## src/rtl/output_demuxer_pkg.sv

```systemverilog
// Shared receive-side constants: channel tags, FSM state encoding and default sizing.
// The transmitter muxer uses the same channel tag constants.
package rx_pkg;

  localparam logic [3:0] CH_IDLE  = 4'h0;
  localparam logic [3:0] CH_FIRST = 4'h1;

  localparam int DEF_WIDTH   = 8;
  localparam int DEF_NUM_CH  = 3;
  localparam int DEF_TIMEOUT = 255;

  // State value k means k channels of the current frame are staged; channel k+1 is expected next.
  localparam logic [3:0] ST_WAIT1 = 4'd0;
  localparam logic [3:0] ST_GOT1  = 4'd1;
  localparam logic [3:0] ST_GOT2  = 4'd2;

  typedef enum logic [3:0] {
    WAIT1 = ST_WAIT1,
    GOT1  = ST_GOT1,
    GOT2  = ST_GOT2
  } rx_state_e;

endpackage

```

## src/rtl/output_demuxer_if.sv

```systemverilog
// Bus between the line deserializer (master) and the output demuxer (slave).
// Handshake: a byte transfers on any rising edge where in_valid=1; there is no backpressure,
// and the three output flags are single-cycle pulses aligned with the output_data update.
interface output_demuxer_if #(
  parameter int WIDTH  = 8,
  parameter int NUM_CH = 3
);

  logic                    in_valid;
  logic [3:0]              channel;
  logic [WIDTH-1:0]        input_data;
  logic [NUM_CH*WIDTH-1:0] output_data;
  logic                    output_valid;
  logic                    seq_error;
  logic                    timeout;

  modport master (
    output in_valid, channel, input_data,
    input  output_data, output_valid, seq_error, timeout
  );

  modport slave (
    input  in_valid, channel, input_data,
    output output_data, output_valid, seq_error, timeout
  );

endinterface

```

## src/rtl/output_demuxer_frame_timer.sv

```systemverilog
// Inactivity counter for a partially received frame; expired is high while the count sits at TIMEOUT.
module frame_timer #(
  parameter int TIMEOUT = 255
) (
  input  logic clk,
  input  logic arst,
  input  logic clear,
  input  logic run,
  output logic expired
);

  localparam int CW = $clog2(TIMEOUT + 1);

  logic [CW-1:0] count_q, count_d;

  assign expired = run && (count_q == CW'(TIMEOUT));

  always_comb begin
    count_d = count_q;
    if (clear) begin
      count_d = '0;
    end else if (run && !expired) begin
      count_d = count_q + CW'(1);
    end
  end

  always_ff @(posedge clk or negedge arst) begin
    if (!arst) begin
      count_q <= '0;
    end else begin
      count_q <= count_d;
    end
  end

endmodule

```

## src/rtl/output_demuxer.sv

```systemverilog
// Reassembles channel-tagged bytes into NUM_CH*WIDTH-bit words; publishes only complete,
// in-order frames and pulses seq_error / timeout when a partial frame is dropped.
module output_demuxer
  import rx_pkg::*;
#(
  parameter int WIDTH   = DEF_WIDTH,
  parameter int NUM_CH  = DEF_NUM_CH,
  parameter int TIMEOUT = DEF_TIMEOUT
) (
  input  logic                   clk,
  input  logic                   arst,
  output_demuxer_if.slave        bus,
  output rx_state_e              dbg_state_o
);

  rx_state_e               state_q, state_d;
  logic [NUM_CH*WIDTH-1:0] stage_q, stage_d;
  logic [NUM_CH*WIDTH-1:0] out_q, out_d;
  logic                    valid_q, valid_d;
  logic                    seq_err_q, seq_err_d;
  logic                    timeout_q, timeout_d;
  logic                    accept;
  logic                    expired;
  logic                    exp_is_last;
  logic [3:0]              exp_ch;

  assign accept      = bus.in_valid && (bus.channel != CH_IDLE) && (bus.channel <= 4'(NUM_CH));
  assign exp_ch      = 4'(state_q) + 4'd1;
  assign exp_is_last = (exp_ch == 4'(NUM_CH));

  frame_timer #(.TIMEOUT(TIMEOUT)) u_timer (
    .clk     (clk),
    .arst    (arst),
    .clear   (accept || expired),
    .run     (state_q != WAIT1),
    .expired (expired)
  );

  always_comb begin
    state_d   = state_q;
    stage_d   = stage_q;
    out_d     = out_q;
    valid_d   = 1'b0;
    seq_err_d = 1'b0;
    timeout_d = 1'b0;
    if (accept) begin
      if (bus.channel == exp_ch) begin
        stage_d[int'(state_q)*WIDTH +: WIDTH] = bus.input_data;
        if (exp_is_last) begin
          out_d   = stage_d;
          valid_d = 1'b1;
          state_d = WAIT1;
        end else begin
          state_d = rx_state_e'(exp_ch);
        end
      end else if (state_q != WAIT1) begin
        // A stray channel 1 is taken as the start of a fresh frame rather than discarded.
        seq_err_d = 1'b1;
        if (bus.channel == CH_FIRST) begin
          stage_d[WIDTH-1:0] = bus.input_data;
          state_d            = GOT1;
        end else begin
          state_d = WAIT1;
        end
      end
    end else if (expired) begin
      timeout_d = 1'b1;
      state_d   = WAIT1;
    end
  end

  always_ff @(posedge clk or negedge arst) begin
    if (!arst) begin
      state_q   <= WAIT1;
      stage_q   <= '0;
      out_q     <= '0;
      valid_q   <= 1'b0;
      seq_err_q <= 1'b0;
      timeout_q <= 1'b0;
    end else begin
      state_q   <= state_d;
      stage_q   <= stage_d;
      out_q     <= out_d;
      valid_q   <= valid_d;
      seq_err_q <= seq_err_d;
      timeout_q <= timeout_d;
    end
  end

  assign bus.output_data  = out_q;
  assign bus.output_valid = valid_q;
  assign bus.seq_error    = seq_err_q;
  assign bus.timeout      = timeout_q;
  assign dbg_state_o      = state_q;

endmodule
```

## src/flat_wrapper.sv

```systemverilog
// flat-port wrapper written by rule: the top's interface ports become plain ports
module output_demuxer_flat import rx_pkg::*;
#(
  parameter int WIDTH   = DEF_WIDTH,
  parameter int NUM_CH  = DEF_NUM_CH,
  parameter int TIMEOUT = DEF_TIMEOUT
)
  (clk, arst, dbg_state_o, bus_in_valid, bus_channel, bus_input_data, bus_output_data, bus_output_valid, bus_seq_error, bus_timeout);
  output_demuxer_if #(.WIDTH(WIDTH), .NUM_CH(NUM_CH)) bus_i ();
  input  logic clk;
  input  logic arst;
  output rx_state_e dbg_state_o;
  input wire logic [$bits(bus_i.in_valid)-1:0] bus_in_valid;
  input wire logic [$bits(bus_i.channel)-1:0] bus_channel;
  input wire logic [$bits(bus_i.input_data)-1:0] bus_input_data;
  output wire logic [$bits(bus_i.output_data)-1:0] bus_output_data;
  output wire logic [$bits(bus_i.output_valid)-1:0] bus_output_valid;
  output wire logic [$bits(bus_i.seq_error)-1:0] bus_seq_error;
  output wire logic [$bits(bus_i.timeout)-1:0] bus_timeout;
  assign bus_i.in_valid = bus_in_valid;
  assign bus_i.channel = bus_channel;
  assign bus_i.input_data = bus_input_data;
  assign bus_output_data = bus_i.output_data;
  assign bus_output_valid = bus_i.output_valid;
  assign bus_seq_error = bus_i.seq_error;
  assign bus_timeout = bus_i.timeout;
  output_demuxer #(.WIDTH(WIDTH), .NUM_CH(NUM_CH), .TIMEOUT(TIMEOUT)) u_core (.clk(clk), .arst(arst), .bus(bus_i), .dbg_state_o(dbg_state_o));
endmodule
```

## config.mk

```make
export PLATFORM = asap7
export DESIGN_NAME = output_demuxer_flat
export DESIGN_NICKNAME = d
export VERILOG_FILES = /design/src/rtl/output_demuxer_pkg.sv /design/src/rtl/output_demuxer_if.sv /design/src/rtl/output_demuxer_frame_timer.sv /design/src/rtl/output_demuxer.sv /design/src/flat_wrapper.sv
export SDC_FILE = /design/constraint.sdc
export NUM_CORES = 1
export LEC_CHECK = 0
export BUFFER_PORTS_ARGS = -buffer_cell BUFx2_ASAP7_75t_R
export CORE_UTILIZATION = 56
export CORNER = BC
export DETAILED_ROUTE_END_ITERATION = 8
export PLACE_DENSITY_LB_ADDON = 0.15
export REMOVE_ABC_BUFFERS = 1
export SYNTH_ARGS = -nofsm -noshare
export SYNTH_HDL_FRONTEND = slang
export SYNTH_SLANG_ARGS = --single-unit
export TNS_END_PERCENT = 1
```

## constraint.sdc

```tcl
# times in ps, capacitances in fF
create_clock -name clk -period 310 [get_ports clk]
set_clock_uncertainty 5 [all_clocks]
set_input_delay 77.5 -clock clk [delete_from_list [all_inputs] [get_ports clk]]
set_output_delay 77.5 -clock clk [all_outputs]
set_load 5 [all_outputs]
```

==> results of run 1 <==
cells in the mapped netlist, types with 2 or more instances:
library cell              n
DFFASRHQNx1_ASAP7_75t_R  53
INVx1_ASAP7_75t_R        45
AND3x1_ASAP7_75t_R       30
AO21x1_ASAP7_75t_R       23
OA21x2_ASAP7_75t_R       17
NAND2x1_ASAP7_75t_R      10
AOI21x1_ASAP7_75t_R       9
AO21x2_ASAP7_75t_R        5
BUFx2_ASAP7_75t_R         5
OR3x1_ASAP7_75t_R         5
AND2x2_ASAP7_75t_R        4
BUFx6f_ASAP7_75t_R        4
BUFx3_ASAP7_75t_R         3
NOR2x1_ASAP7_75t_R        3
OAI21x1_ASAP7_75t_R       3
OR4x1_ASAP7_75t_R         3
XOR2x2_ASAP7_75t_R        3
AND5x1_ASAP7_75t_R        2
BUFx4f_ASAP7_75t_R        2
NAND2x2_ASAP7_75t_R       2
cell families (layout without fill, tap and decap cells):
group,after synthesis,after routing
compound gates,59,59
xor+xnor,4,4
buf+inv,61,102
flops,53,53
other cells,2,55
simple gates,61,61
report_power, final:
part           internal [mW]  total (mW)  switching, mW
clock network         0.0427       0.122         0.0795
registers              0.202       0.220         0.0179
logic                 0.0408      0.0818         0.0410
registers in the layout (all words and copies together), names as in the netlist:
name and flops:
u_core.bus.seq_error 1, u_core.dbg_state_o 2, u_core.bus.output_valid 1, u_core.u_timer.count_q 8
u_core.stage_q 16, u_core.bus.output_data 24, u_core.bus.timeout 1
final cells by class:
class	instances	area, sq um
fillers	362	19.9
tie cells	55	2.41
clock buffers	7	0.612
flip-flops and latches	53	20.1
repair buffers	48	3.57
inverters	46	2.03
well taps	58	1.69
multi-input cells	124	12.2
clock inverters	1	0.0729
path summary, 6_finish.rpt:
check / from / end / slack [ps] / depth (start not counted)
worst max-delay path: u_core.dbg_state_o[1]$_DFFE_PN0P_ / dbg_state_o[1] / 80 / 2
worst min-delay path: u_core.bus.output_data[4]$_DFFE_PN0P_ / u_core.bus.output_data[4]$_DFFE_PN0P_ / 35 / 1
worst max register to register: u_core.dbg_state_o[1]$_DFFE_PN0P_ / u_core.bus.output_data[19]$_DFFE_PN0P_ / 85 / 5
worst min register to register: u_core.bus.output_data[4]$_DFFE_PN0P_ / u_core.bus.output_data[4]$_DFFE_PN0P_ / 35 / 1
max in group asynchronous: arst / u_core.dbg_state_o[0]$_DFFE_PN0P_ / 208 / 1
min in group asynchronous: arst / u_core.stage_q[6]$_DFFE_PN0P_ / 58 / 1
worst max-delay path: stages, from the launching register on:
cell	delay, ps
DFFASRHQNx1_ASAP7_75t_R	61
INVx1_ASAP7_75t_R	19
BUFx2_ASAP7_75t_R	23
per-layer routing:
layer  GRT usage  up-vias  routed length (microns)
M4        0.0310       28                       65
M6             0        0                        0
M7             0        -                        0
M5        0.0247        0                       22
M2         0.182     1265                      219
M1             -      897                        -
M3         0.151      137                      289
==> parameters.txt, run 1 <==
Parameter                              Value

Floorplan
  DIE HEIGHT ... ~10 microns
  # rows ... 29
  Chip Width ... 10.0 microns
  # IOs ... 46
  Core Footprint ... ~63 sq um
  Effective utilization at floorplan ... 0.576
  Full die area ... ~100 sq um

Worst setup path
  Worst path required time ... between 200 and 250 ps
  Worst path arrival time ... roughly 150 ps
  CP max FO ... 6
  Crit Path Class ... register to primary output
  Category of the worst setup path launch point ... register
  Kind of end point of the critical path ... primary output

Global route
  GR Overflow Total ... 0
  Via count of the first global-routing pass ... 2227
  Largest net degree at the start of global routing ... between 50 and 60
  Wire length of the first global-routing pass ... between 1000 and 1500 microns
  Global Route Usage Sum ... 0.0789

Placed design
  Port Buf Inserts ... 43
  Last weighted congestion value of the routability-driven placer ... 0.543
  DP Wirelength ... 411 microns
  Placed inst area ... between 40 and 50 sq um
  Number of instances in the placed design ... 384
  Place WS ... between 50 and 60 ps

Route
  Total number of vias ... about 2.3k
  Detailed-route wire length ... approximately 600 microns
  Post-route ant nets ... 0
  Number of optimization iterations in the first detailed-route pass ... 3
  Violation count after the first detailed-route iteration ... 34
  Final routed wire length divided by cell count ... roughly 1.5 microns
  Final routed DRC violation total ... 0
  Post-DR vias/cell ... 5.94

Power
  Cell leakage power ... 21.4 nW
  Worst IR drop on VDD ... between 2 and 3 mV
  Total power draw ... 0.424 mW
  Power per standard cell area ... 9940 mW/mm^2

Logic synthesis
  Share of the synthesized area in the top cell type ... 0.557
  Cell count after synthesis ... 240
  Compound-gate portion of the synthesized area ... 0.165
  Dominant cells by area after synthesis ... DFFASRHQNx1_ASAP7_75t_R 56%, AND3x1_ASAP7_75t_R 7.3%, AO21x1_ASAP7_75t_R 5.6%, INVx1_ASAP7_75t_R 5.5%, OA21x2_ASAP7_75t_R 4.8%
  Total standard cell area after synthesis ... 36.1 sq um
  Share of synthesized cell area in and, or, nand and nor gates ... 0.154
  Dominant combinational cell family by area after synthesis ... compound AO/OA/AOI/OAI gates
  Share of synthesized area occupied by flip-flops and latches ... 0.557
  Synthesized area per cell ... 0.150 sq um
  Largest area contributor in the synthesized netlist ... DFFASRHQNx1_ASAP7_75t_R
  Flip-flop and latch count after synthesis ... 53
  Number of library cell types mapped by synthesis ... 29
  Post-synthesis async set-or-reset flop share ... 1.00
  Fraction of the mapped netlist area in adder cells ... 0
  Synth warn ... 1
  Main synth FF type ... DFFASRHQNx1_ASAP7_75t_R
  Xor and xnor fraction of the mapped netlist area ... 0.0178

Clock tree
  Post-CTS Hold Buffers ... 0
  Count of cells resized by post-cts repair ... 0
  Inserted Clock Buffers ... 5
  Count of buffers added by post-CTS timing repair for setup ... 0
  Clock Sinks ... 53
  TritonCTS clock tree ... done
  Skew-Pair Late Insertion Delay ... 43 ps
  Buffer cell driving the clock tree root ... BUFx2_ASAP7_75t_R
  Worst-case clock buffer depth ... 2
  Clock-pin slew of the registers on the worst-case setup and hold paths ... between 30 and 40 ps
  H-tree depth ... 2

Timing
  Achievable clock frequency ... roughly 4.4 GHz
  Final worst path period share ... 0.741
  Setup violations, final ... 0
  Rel. slew slack ... 0.472
  Final hold violation count ... 0
  Number of max-slew violations in the final report ... 0
  RSZ-0062 raised after global routing ... false
  Post-layout min period ... approximately 230 ps
  Setup TNS after final layout ... 0 ps
  Pin slew with the least headroom to its limit ... approximately 170 ps
  PnR worst setup slack ... 80.2 ps
  Post-Route Hold Slack ... between 30 and 40 ps

Finish
  Total Nets Final ... roughly 350
  Commonest non-fill, non-tap cells in the layout ... 53 x DFFASRHQNx1_ASAP7_75t_R, 53 x TIEHIx1_ASAP7_75t_R, 49 x BUFx2_ASAP7_75t_R
  Fraction of layout instances using a drive strength above 1 ... 0.272
  Cell Count, Final, Fillers Out ... 392
  Util after Layout ... 0.681
  # diodes ... 0
  Layout Area Growth over Synthesis ... 18.2%
  Final std cell area, no fill ... 42.6 sq um

Status
  Status ... complete, no violations

Min path
  Type of the worst min-delay path ... register to register

Flow run
  Count of max-cap constraint violations ... 0
Note: power is estimated with default switching activity, not from simulation.
==> run 2: changes to the inputs <==
Settings changed: CORE_UTILIZATION 56 to 51.
Clock period 310 ps to 205 ps, I/O delays scaled along.
==> run 2 against run 1 <==
Die area is 7.8% higher. Combinational power is 81% higher. Non-clock buffer count is 15 higher. Sequential power is 48% higher. Critical path depth is 4 higher. Count of clock-buffer cells in the layout is 1 lower. Via count is 3.2% higher. Clock power is 48% higher. Final cell count is 3.8% higher. Largest cell class unchanged. Largest power group unchanged.
==> parameters.txt, run 2 (synthesis results as in run 1) <==
Parameter                              Value

Status
  Status ... complete, no violations (unchanged)

Power
  Total power draw ... 0.655 mW (was 0.424 mW)
  Worst IR drop on VDD ... 5.27 mV (was 2.71 mV)
  Cell leakage power ... 24.3 nW (was 21.4 nW)
  Power per standard cell area ... 14700 mW/mm^2 (was 9940 mW/mm^2)

Worst setup path
  Kind of end point of the critical path ... register (was primary output)
  Highest cell delay on the worst timing path ... 55 ps (was 61 ps)
  CP max FO ... 18 (was 6)
  Critical-path top delay cell ... DFFASRHQNx1_ASAP7_75t_R (unchanged)
  Worst path required time ... 228 ps (about the same)
  Category of the worst setup path launch point ... register (unchanged)
  Worst path arrival time ... 221 ps (was 147 ps)
  Crit Path Class ... register to register (was register to primary output)
  Ordered list of cells on the worst path ... XOR2x2, AND4x1, OR3x2, BUFx6f, AO21x1, OA21x2 (was INVx1, BUFx2)

Clock tree
  Post-CTS Hold Buffers ... 0 (unchanged)
  Count of cells resized by post-cts repair ... 0 (unchanged)
  Clock Sinks ... 53 (unchanged)
  Worst-case clock buffer depth ... 2 (unchanged)
  Count of buffers added by post-CTS timing repair for setup ... 0 (unchanged)
  H-tree depth ... 2 (unchanged)
  Inserted Clock Buffers ... 5 (unchanged)
  Skew-Pair Late Insertion Delay ... 42 ps (was 43 ps)
  Buffer cell driving the clock tree root ... BUFx2_ASAP7_75t_R (unchanged)
  Clock-pin slew of the registers on the worst-case setup and hold paths ... 31 ps (was 33 ps)
  TritonCTS clock tree ... done (unchanged)

Finish
  # diodes ... 0 (unchanged)
  Total Nets Final ... 363 (was 348)
  Area used by sequential logic in the layout ... 20.1 sq um (unchanged)
  Util after Layout ... 0.657 (was 0.681)
  Final std cell area, no fill ... 44.5 sq um (was 42.6 sq um)
  Fraction of layout instances using a drive strength above 1 ... 0.303 (was 0.272)
  Layout Area Growth over Synthesis ... 23.4% (was 18.2%)
  Layout fillers ... 381 (was 362)
  Commonest non-fill, non-tap cells in the layout ... 53 x DFFASRHQNx1_ASAP7_75t_R, 53 x TIEHIx1_ASAP7_75t_R, 48 x BUFx2_ASAP7_75t_R (was 53 x DFFASRHQNx1_ASAP7_75t_R, 53 x TIEHIx1_ASAP7_75t_R, 49 x BUFx2_ASAP7_75t_R)
  Flip-flop count of the largest register after layout ... 24 (unchanged)
  Area used by multi-input combinational logic ... 12.2 sq um (about the same)

Route
  M3 Routed Length ... 288 microns (was 289 microns)
  Violation count after the first detailed-route iteration ... 94 (was 34)
  Post-route ant nets ... 0 (unchanged)
  M4 Wirelength ... 60 microns (was 65 microns)
  Routed length on M2 ... 240 microns (was 219 microns)
  Detailed-route wire length ... 612 microns (was 596 microns)
  Total number of vias ... 2402 (was 2327)
  Post-DR vias/cell ... 5.90 (was 5.94)
  Final routed DRC violation total ... 0 (unchanged)
  Number of optimization iterations in the first detailed-route pass ... 2 (was 3)
  Final routed wire length divided by cell count ... 1.50 microns (was 1.52 microns)

Placed design
  Port Buf Inserts ... 43 (unchanged)
  Placed inst area ... 43.9 sq um (was 41.9 sq um)
  Last weighted congestion value of the routability-driven placer ... 0.515 (was 0.543)
  DP Wirelength ... 452 microns (was 411 microns)

Floorplan
  # IOs ... 46 (unchanged)
  Full die area ... 108 sq um (was 101 sq um)
  Chip Width ... 10.4 microns (was 10.0 microns)
  Effective utilization at floorplan ... 0.532 (was 0.576)
  Core Footprint ... 67.8 sq um (was 62.6 sq um)
  # rows ... 30 (was 29)
  DIE HEIGHT ... 10.4 microns (was 10.0 microns)

Timing
  Pin slew with the least headroom to its limit ... 52.5 ps (was 169 ps)
  Final hold violation count ... 0 (unchanged)
  Post-layout min period ... between 150 and 200 ps
  Final worst path period share ... 0.967
  Setup violations, final ... 0 (unchanged)
  Achievable clock frequency ... 5.04 GHz
  Setup TNS after final layout ... 0 ps (unchanged)
  RSZ-0062 raised after global routing ... false (unchanged)
  Rel. slew slack ... 0.836 (was 0.472)
  Number of max-slew violations in the final report ... 0 (unchanged)
  Post-Route Hold Slack ... 4.94 ps (was 34.8 ps)

Flow run
  Count of max-cap constraint violations ... 0 (unchanged)

Global route
  Largest net degree at the start of global routing ... 40 (was 54)
  Wire length of the first global-routing pass ... 1010 microns (was 1030 microns)
  GR Overflow Total ... 0 (unchanged)
  Global Route Usage Sum ... 0.0707 (was 0.0789)
  Via count of the first global-routing pass ... 2237 (was 2227)

Min path
  Type of the worst min-delay path ... primary input to async pin (was register to register)
[run 2: cell types whose count changed in the layout (fill, tap and decap cells not counted), sizes merged]
cell / delta
INV: -1
BUF: +14
[run 2: routing by layer]
layer	vias to the layer above	part of all wire	global-route usage
M1	925	-	-
M2	1309	0.39	0.166
M3	139	0.47	0.134
M4	29	0.098	0.0233
M5	0	0.038	0.0254
M6	0	0	0
M7	-	0	0
[run 2: worst paths after layout]
| check | depth (start not counted) | slack (ps) | to | from |
|---|---|---|---|---|
| min reg2reg | 1 | 35 | u_core.bus.output_data[1]$_DFFE_PN0P_ | u_core.bus.output_data[1]$_DFFE_PN0P_ |
| max in group asynchronous | 2 | 136 | u_core.bus.output_data[1]$_DFFE_PN0P_ | arst |
| min in group clk | 2 | 18 | u_core.stage_q[6]$_DFFE_PN0P_ | bus_input_data[6] |
| min | 1 | 5 | u_core.u_timer.count_q[4]$_DFFE_PN0P_ | arst |
| max | 6 | 7 | u_core.bus.output_data[15]$_DFFE_PN0P_ | u_core.dbg_state_o[1]$_DFFE_PN0P_ |
| max reg2reg | 6 | 7 | u_core.bus.output_data[15]$_DFFE_PN0P_ | u_core.dbg_state_o[1]$_DFFE_PN0P_ |
[run 2: metrics by stage]
stage               cells  worst slack [ps]
CTS                   407             0.131
global route          407              2.25
finish                407              6.75
global placement      401             -11.4
floorplan             278             -82.2
detailed placement    401             -12.9
[run 2: final cells by class]
class,count,area share
flip-flops and latches,53,0.451
inverters,46,0.0455
repair buffers,63,0.123
multi-input cells,124,0.274
well taps,60,0.0393
clock buffers,6,0.0134
tie cells,55,0.0540
[run 2: critical path, delay by kind of cell, from the launching register on]
kind                      cells  cell delay (ps)
xor gates and xnor gates      1               28
AOI/OAI and AO/OA             2               31
and+or+nand+nor               2               42
DFF                           1               55
buffers and inverters         1               20
[run 2: report_power, final]
| group | switching, mW | internal, mW | total, mW |
|---|---|---|---|
| combinational | 0.0712 | 0.0767 | 0.148 |
| sequential | 0.0210 | 0.305 | 0.326 |
| clock | 0.114 | 0.0667 | 0.181 |
==> run 3: changes to the inputs <==
Settings changed: RECOVER_POWER set to 50.
==> run 3 against run 2 <==
Combinational power is essentially flat. Count of clock-buffer cells in the layout is the same. Largest cell class unchanged. Final cell count is the same. Critical path type unchanged. Highest routed layer unchanged. Die area is the same.
==> parameters.txt, run 3 (synthesis results as in run 1) <==
Parameter                              Value

Floorplan
  Chip Width ... 10.4 microns (unchanged)
  DIE HEIGHT ... 10.4 microns (unchanged)
  # rows ... 30 (unchanged)
  Full die area ... 108 sq um (unchanged)
  # IOs ... 46 (unchanged)
  Effective utilization at floorplan ... 0.532 (unchanged)
  Core Footprint ... 67.8 sq um (unchanged)

Timing
  Setup TNS after final layout ... 0 ps (unchanged)
  Final hold violation count ... 0 (unchanged)
  Rel. slew slack ... 0.623 (was 0.836)
  Achievable clock frequency ... 5.05 GHz (was 5.04 GHz)
  Pin slew with the least headroom to its limit ... 121 ps (was 52.5 ps)
  Final worst path period share ... 0.967 (about the same)
  Number of max-slew violations in the final report ... 0 (unchanged)
  PnR worst setup slack ... 6.82 ps (was 6.75 ps)
  RSZ-0062 raised after global routing ... false (unchanged)
  Setup violations, final ... 0 (unchanged)
  Post-layout min period ... 198 ps (about the same)

Route
  Final routed DRC violation total ... 0 (unchanged)
  Final routed wire length divided by cell count ... 1.50 microns (unchanged)
  Post-route ant nets ... 0 (unchanged)
  Number of optimization iterations in the first detailed-route pass ... 2 (unchanged)
  Total number of vias ... 2403 (was 2402)
  M3 Routed Length ... 288 microns (unchanged)
  Post-DR vias/cell ... 5.90 (about the same)
  Violation count after the first detailed-route iteration ... 94 (unchanged)
  Detailed-route wire length ... 612 microns (unchanged)
  M4 Wirelength ... 60 microns (unchanged)
  Routed length on M2 ... 240 microns (unchanged)

Placed design
  Number of instances in the placed design ... 401 (unchanged)
  Place WS ... -12.9 ps (unchanged)
  DP Wirelength ... 452 microns (unchanged)
  Port Buf Inserts ... 43 (unchanged)
  Last weighted congestion value of the routability-driven placer ... 0.515 (unchanged)

Clock tree
  H-tree depth ... 2 (unchanged)
  Worst-case clock buffer depth ... 2 (unchanged)
  Buffer cell driving the clock tree root ... BUFx2_ASAP7_75t_R (unchanged)
  Inserted Clock Buffers ... 5 (unchanged)
  Count of cells resized by post-cts repair ... 0 (unchanged)
  Skew-Pair Late Insertion Delay ... 42 ps (about the same)
  TritonCTS clock tree ... done (unchanged)
  Post-CTS Hold Buffers ... 0 (unchanged)
  Clock Sinks ... 53 (unchanged)
  Clock-pin slew of the registers on the worst-case setup and hold paths ... 31 ps (about the same)
  Count of buffers added by post-CTS timing repair for setup ... 0 (unchanged)

Min path
  Type of the worst min-delay path ... primary input to async pin (unchanged)

Global route
  Wire length of the first global-routing pass ... 1010 microns (unchanged)
  Via count of the first global-routing pass ... 2237 (unchanged)
  GR Overflow Total ... 0 (unchanged)
  Largest net degree at the start of global routing ... 40 (unchanged)
  Global Route Usage Sum ... 0.0707 (unchanged)

Worst setup path
  Crit Path Class ... register to register (unchanged)
  Destination of the worst register-to-register timing path ... u_core.bus.output_data[15]$_DFFE_PN0P_ (unchanged)
  Worst reg-to-reg path cell count ... 6 (unchanged)
  Category of the worst setup path launch point ... register (unchanged)
  Worst path required time ... 228 ps (about the same)
  Slack of the worst reg-to-reg path ... 7 ps (about the same)
  CP max FO ... 18 (unchanged)
  Kind of end point of the critical path ... register (unchanged)
  Worst reg2reg startpoint ... u_core.dbg_state_o[1]$_DFFE_PN0P_ (unchanged)
  Worst path arrival time ... 221 ps (about the same)

Finish
  Cell Count, Final, Fillers Out ... 407 (unchanged)
  Area used by multi-input combinational logic ... 12.2 sq um (unchanged)
  Layout fillers ... 382 (was 381)
  Layout Area Growth over Synthesis ... 23.2% (was 23.4%)
  # diodes ... 0 (unchanged)
  Commonest non-fill, non-tap cells in the layout ... 53 x DFFASRHQNx1_ASAP7_75t_R, 53 x TIEHIx1_ASAP7_75t_R, 49 x BUFx2_ASAP7_75t_R (was 53 x DFFASRHQNx1_ASAP7_75t_R, 53 x TIEHIx1_ASAP7_75t_R, 48 x BUFx2_ASAP7_75t_R)
  Area used by sequential logic in the layout ... 20.1 sq um (unchanged)
  Total Nets Final ... 363 (unchanged)
  Fraction of layout instances using a drive strength above 1 ... 0.303 (unchanged)
  Flip-flop count of the largest register after layout ... 24 (unchanged)

Status
  Status ... complete, no violations (unchanged)

Power
  Cell leakage power ... 24.2 nW (was 24.3 nW)
  Power per standard cell area ... 14700 mW/mm^2 (about the same)
  Worst IR drop on VDD ... 5.27 mV (about the same)

Flow run
  Count of max-cap constraint violations ... 0 (unchanged)
==> run 3: cell types whose count changed in the layout (fill, tap and decap cells not counted) <==
cell	delta
BUFx2_ASAP7_75t_R	+1
BUFx6f_ASAP7_75t_R	-1
==> run 3: cell type report <==
type	instances	area share
repair buffers	63	0.121
well taps	60	0.0394
clock buffers	6	0.0135
tie cells	55	0.0541
flip-flops and latches	53	0.452
inverters	46	0.0456
multi-input cells	124	0.274
==> run 3: worst max path at each step <==
stage                                                 start                                endpoint  slack, ps  cells past startpoint
final                     u_core.dbg_state_o[1]$_DFFE_PN0P_  u_core.bus.output_data[15]$_DFFE_PN0P_          7                      6
after detailed placement                     bus_channel[1]  u_core.bus.output_data[21]$_DFFE_PN0P_        -13                      7
after CTS                 u_core.dbg_state_o[1]$_DFFE_PN0P_          u_core.stage_q[14]$_DFFE_PN0P_        0.1                      6
after floorplan           u_core.dbg_state_o[1]$_DFFE_PN0P_  u_core.bus.output_data[10]$_DFFE_PN0P_        -82                      5
after global routing      u_core.dbg_state_o[1]$_DFFE_PN0P_          u_core.stage_q[10]$_DFFE_PN0P_          2                      6
after global placement                       bus_channel[1]  u_core.bus.output_data[22]$_DFFE_PN0P_        -11                      7
==> run 3: where the power goes <==
group | switching, mW | internal, mW
Clock | 0.114 | 0.0667
Combinational | 0.0711 | 0.0761
Sequential | 0.0210 | 0.305
==> run 3: critical path: stages (launching register included) <==
cell	delay, ps
DFFASRHQNx1_ASAP7_75t_R	55
XOR2x2_ASAP7_75t_R	28
AND4x1_ASAP7_75t_R	22
OR3x2_ASAP7_75t_R	21
BUFx6f_ASAP7_75t_R	20
AO21x1_ASAP7_75t_R	15
OA21x2_ASAP7_75t_R	16
==> run 3: metrics by stage <==
step                      utilization  area, sq um  total power [mW]  hold WS, ps
after floorplan                     -         36.7             0.435         29.3
after global placement          0.648         43.9             0.480         34.3
after detailed placement        0.648         43.9             0.482         34.6
after CTS                       0.656         44.5             0.656         5.06
after global routing            0.655         44.4             0.674         2.25
final                           0.655         44.4             0.654         4.44
==> run 3: per-layer routing <==
metal | part of all wire | global-route usage | vias up
M4 | 0.098 | 0.0233 | 29
M2 | 0.39 | 0.166 | 1309
M6 | 0 | 0 | 0
M3 | 0.47 | 0.134 | 140
M5 | 0.038 | 0.0254 | 0
M7 | 0 | 0 | -
M1 | - | - | 925
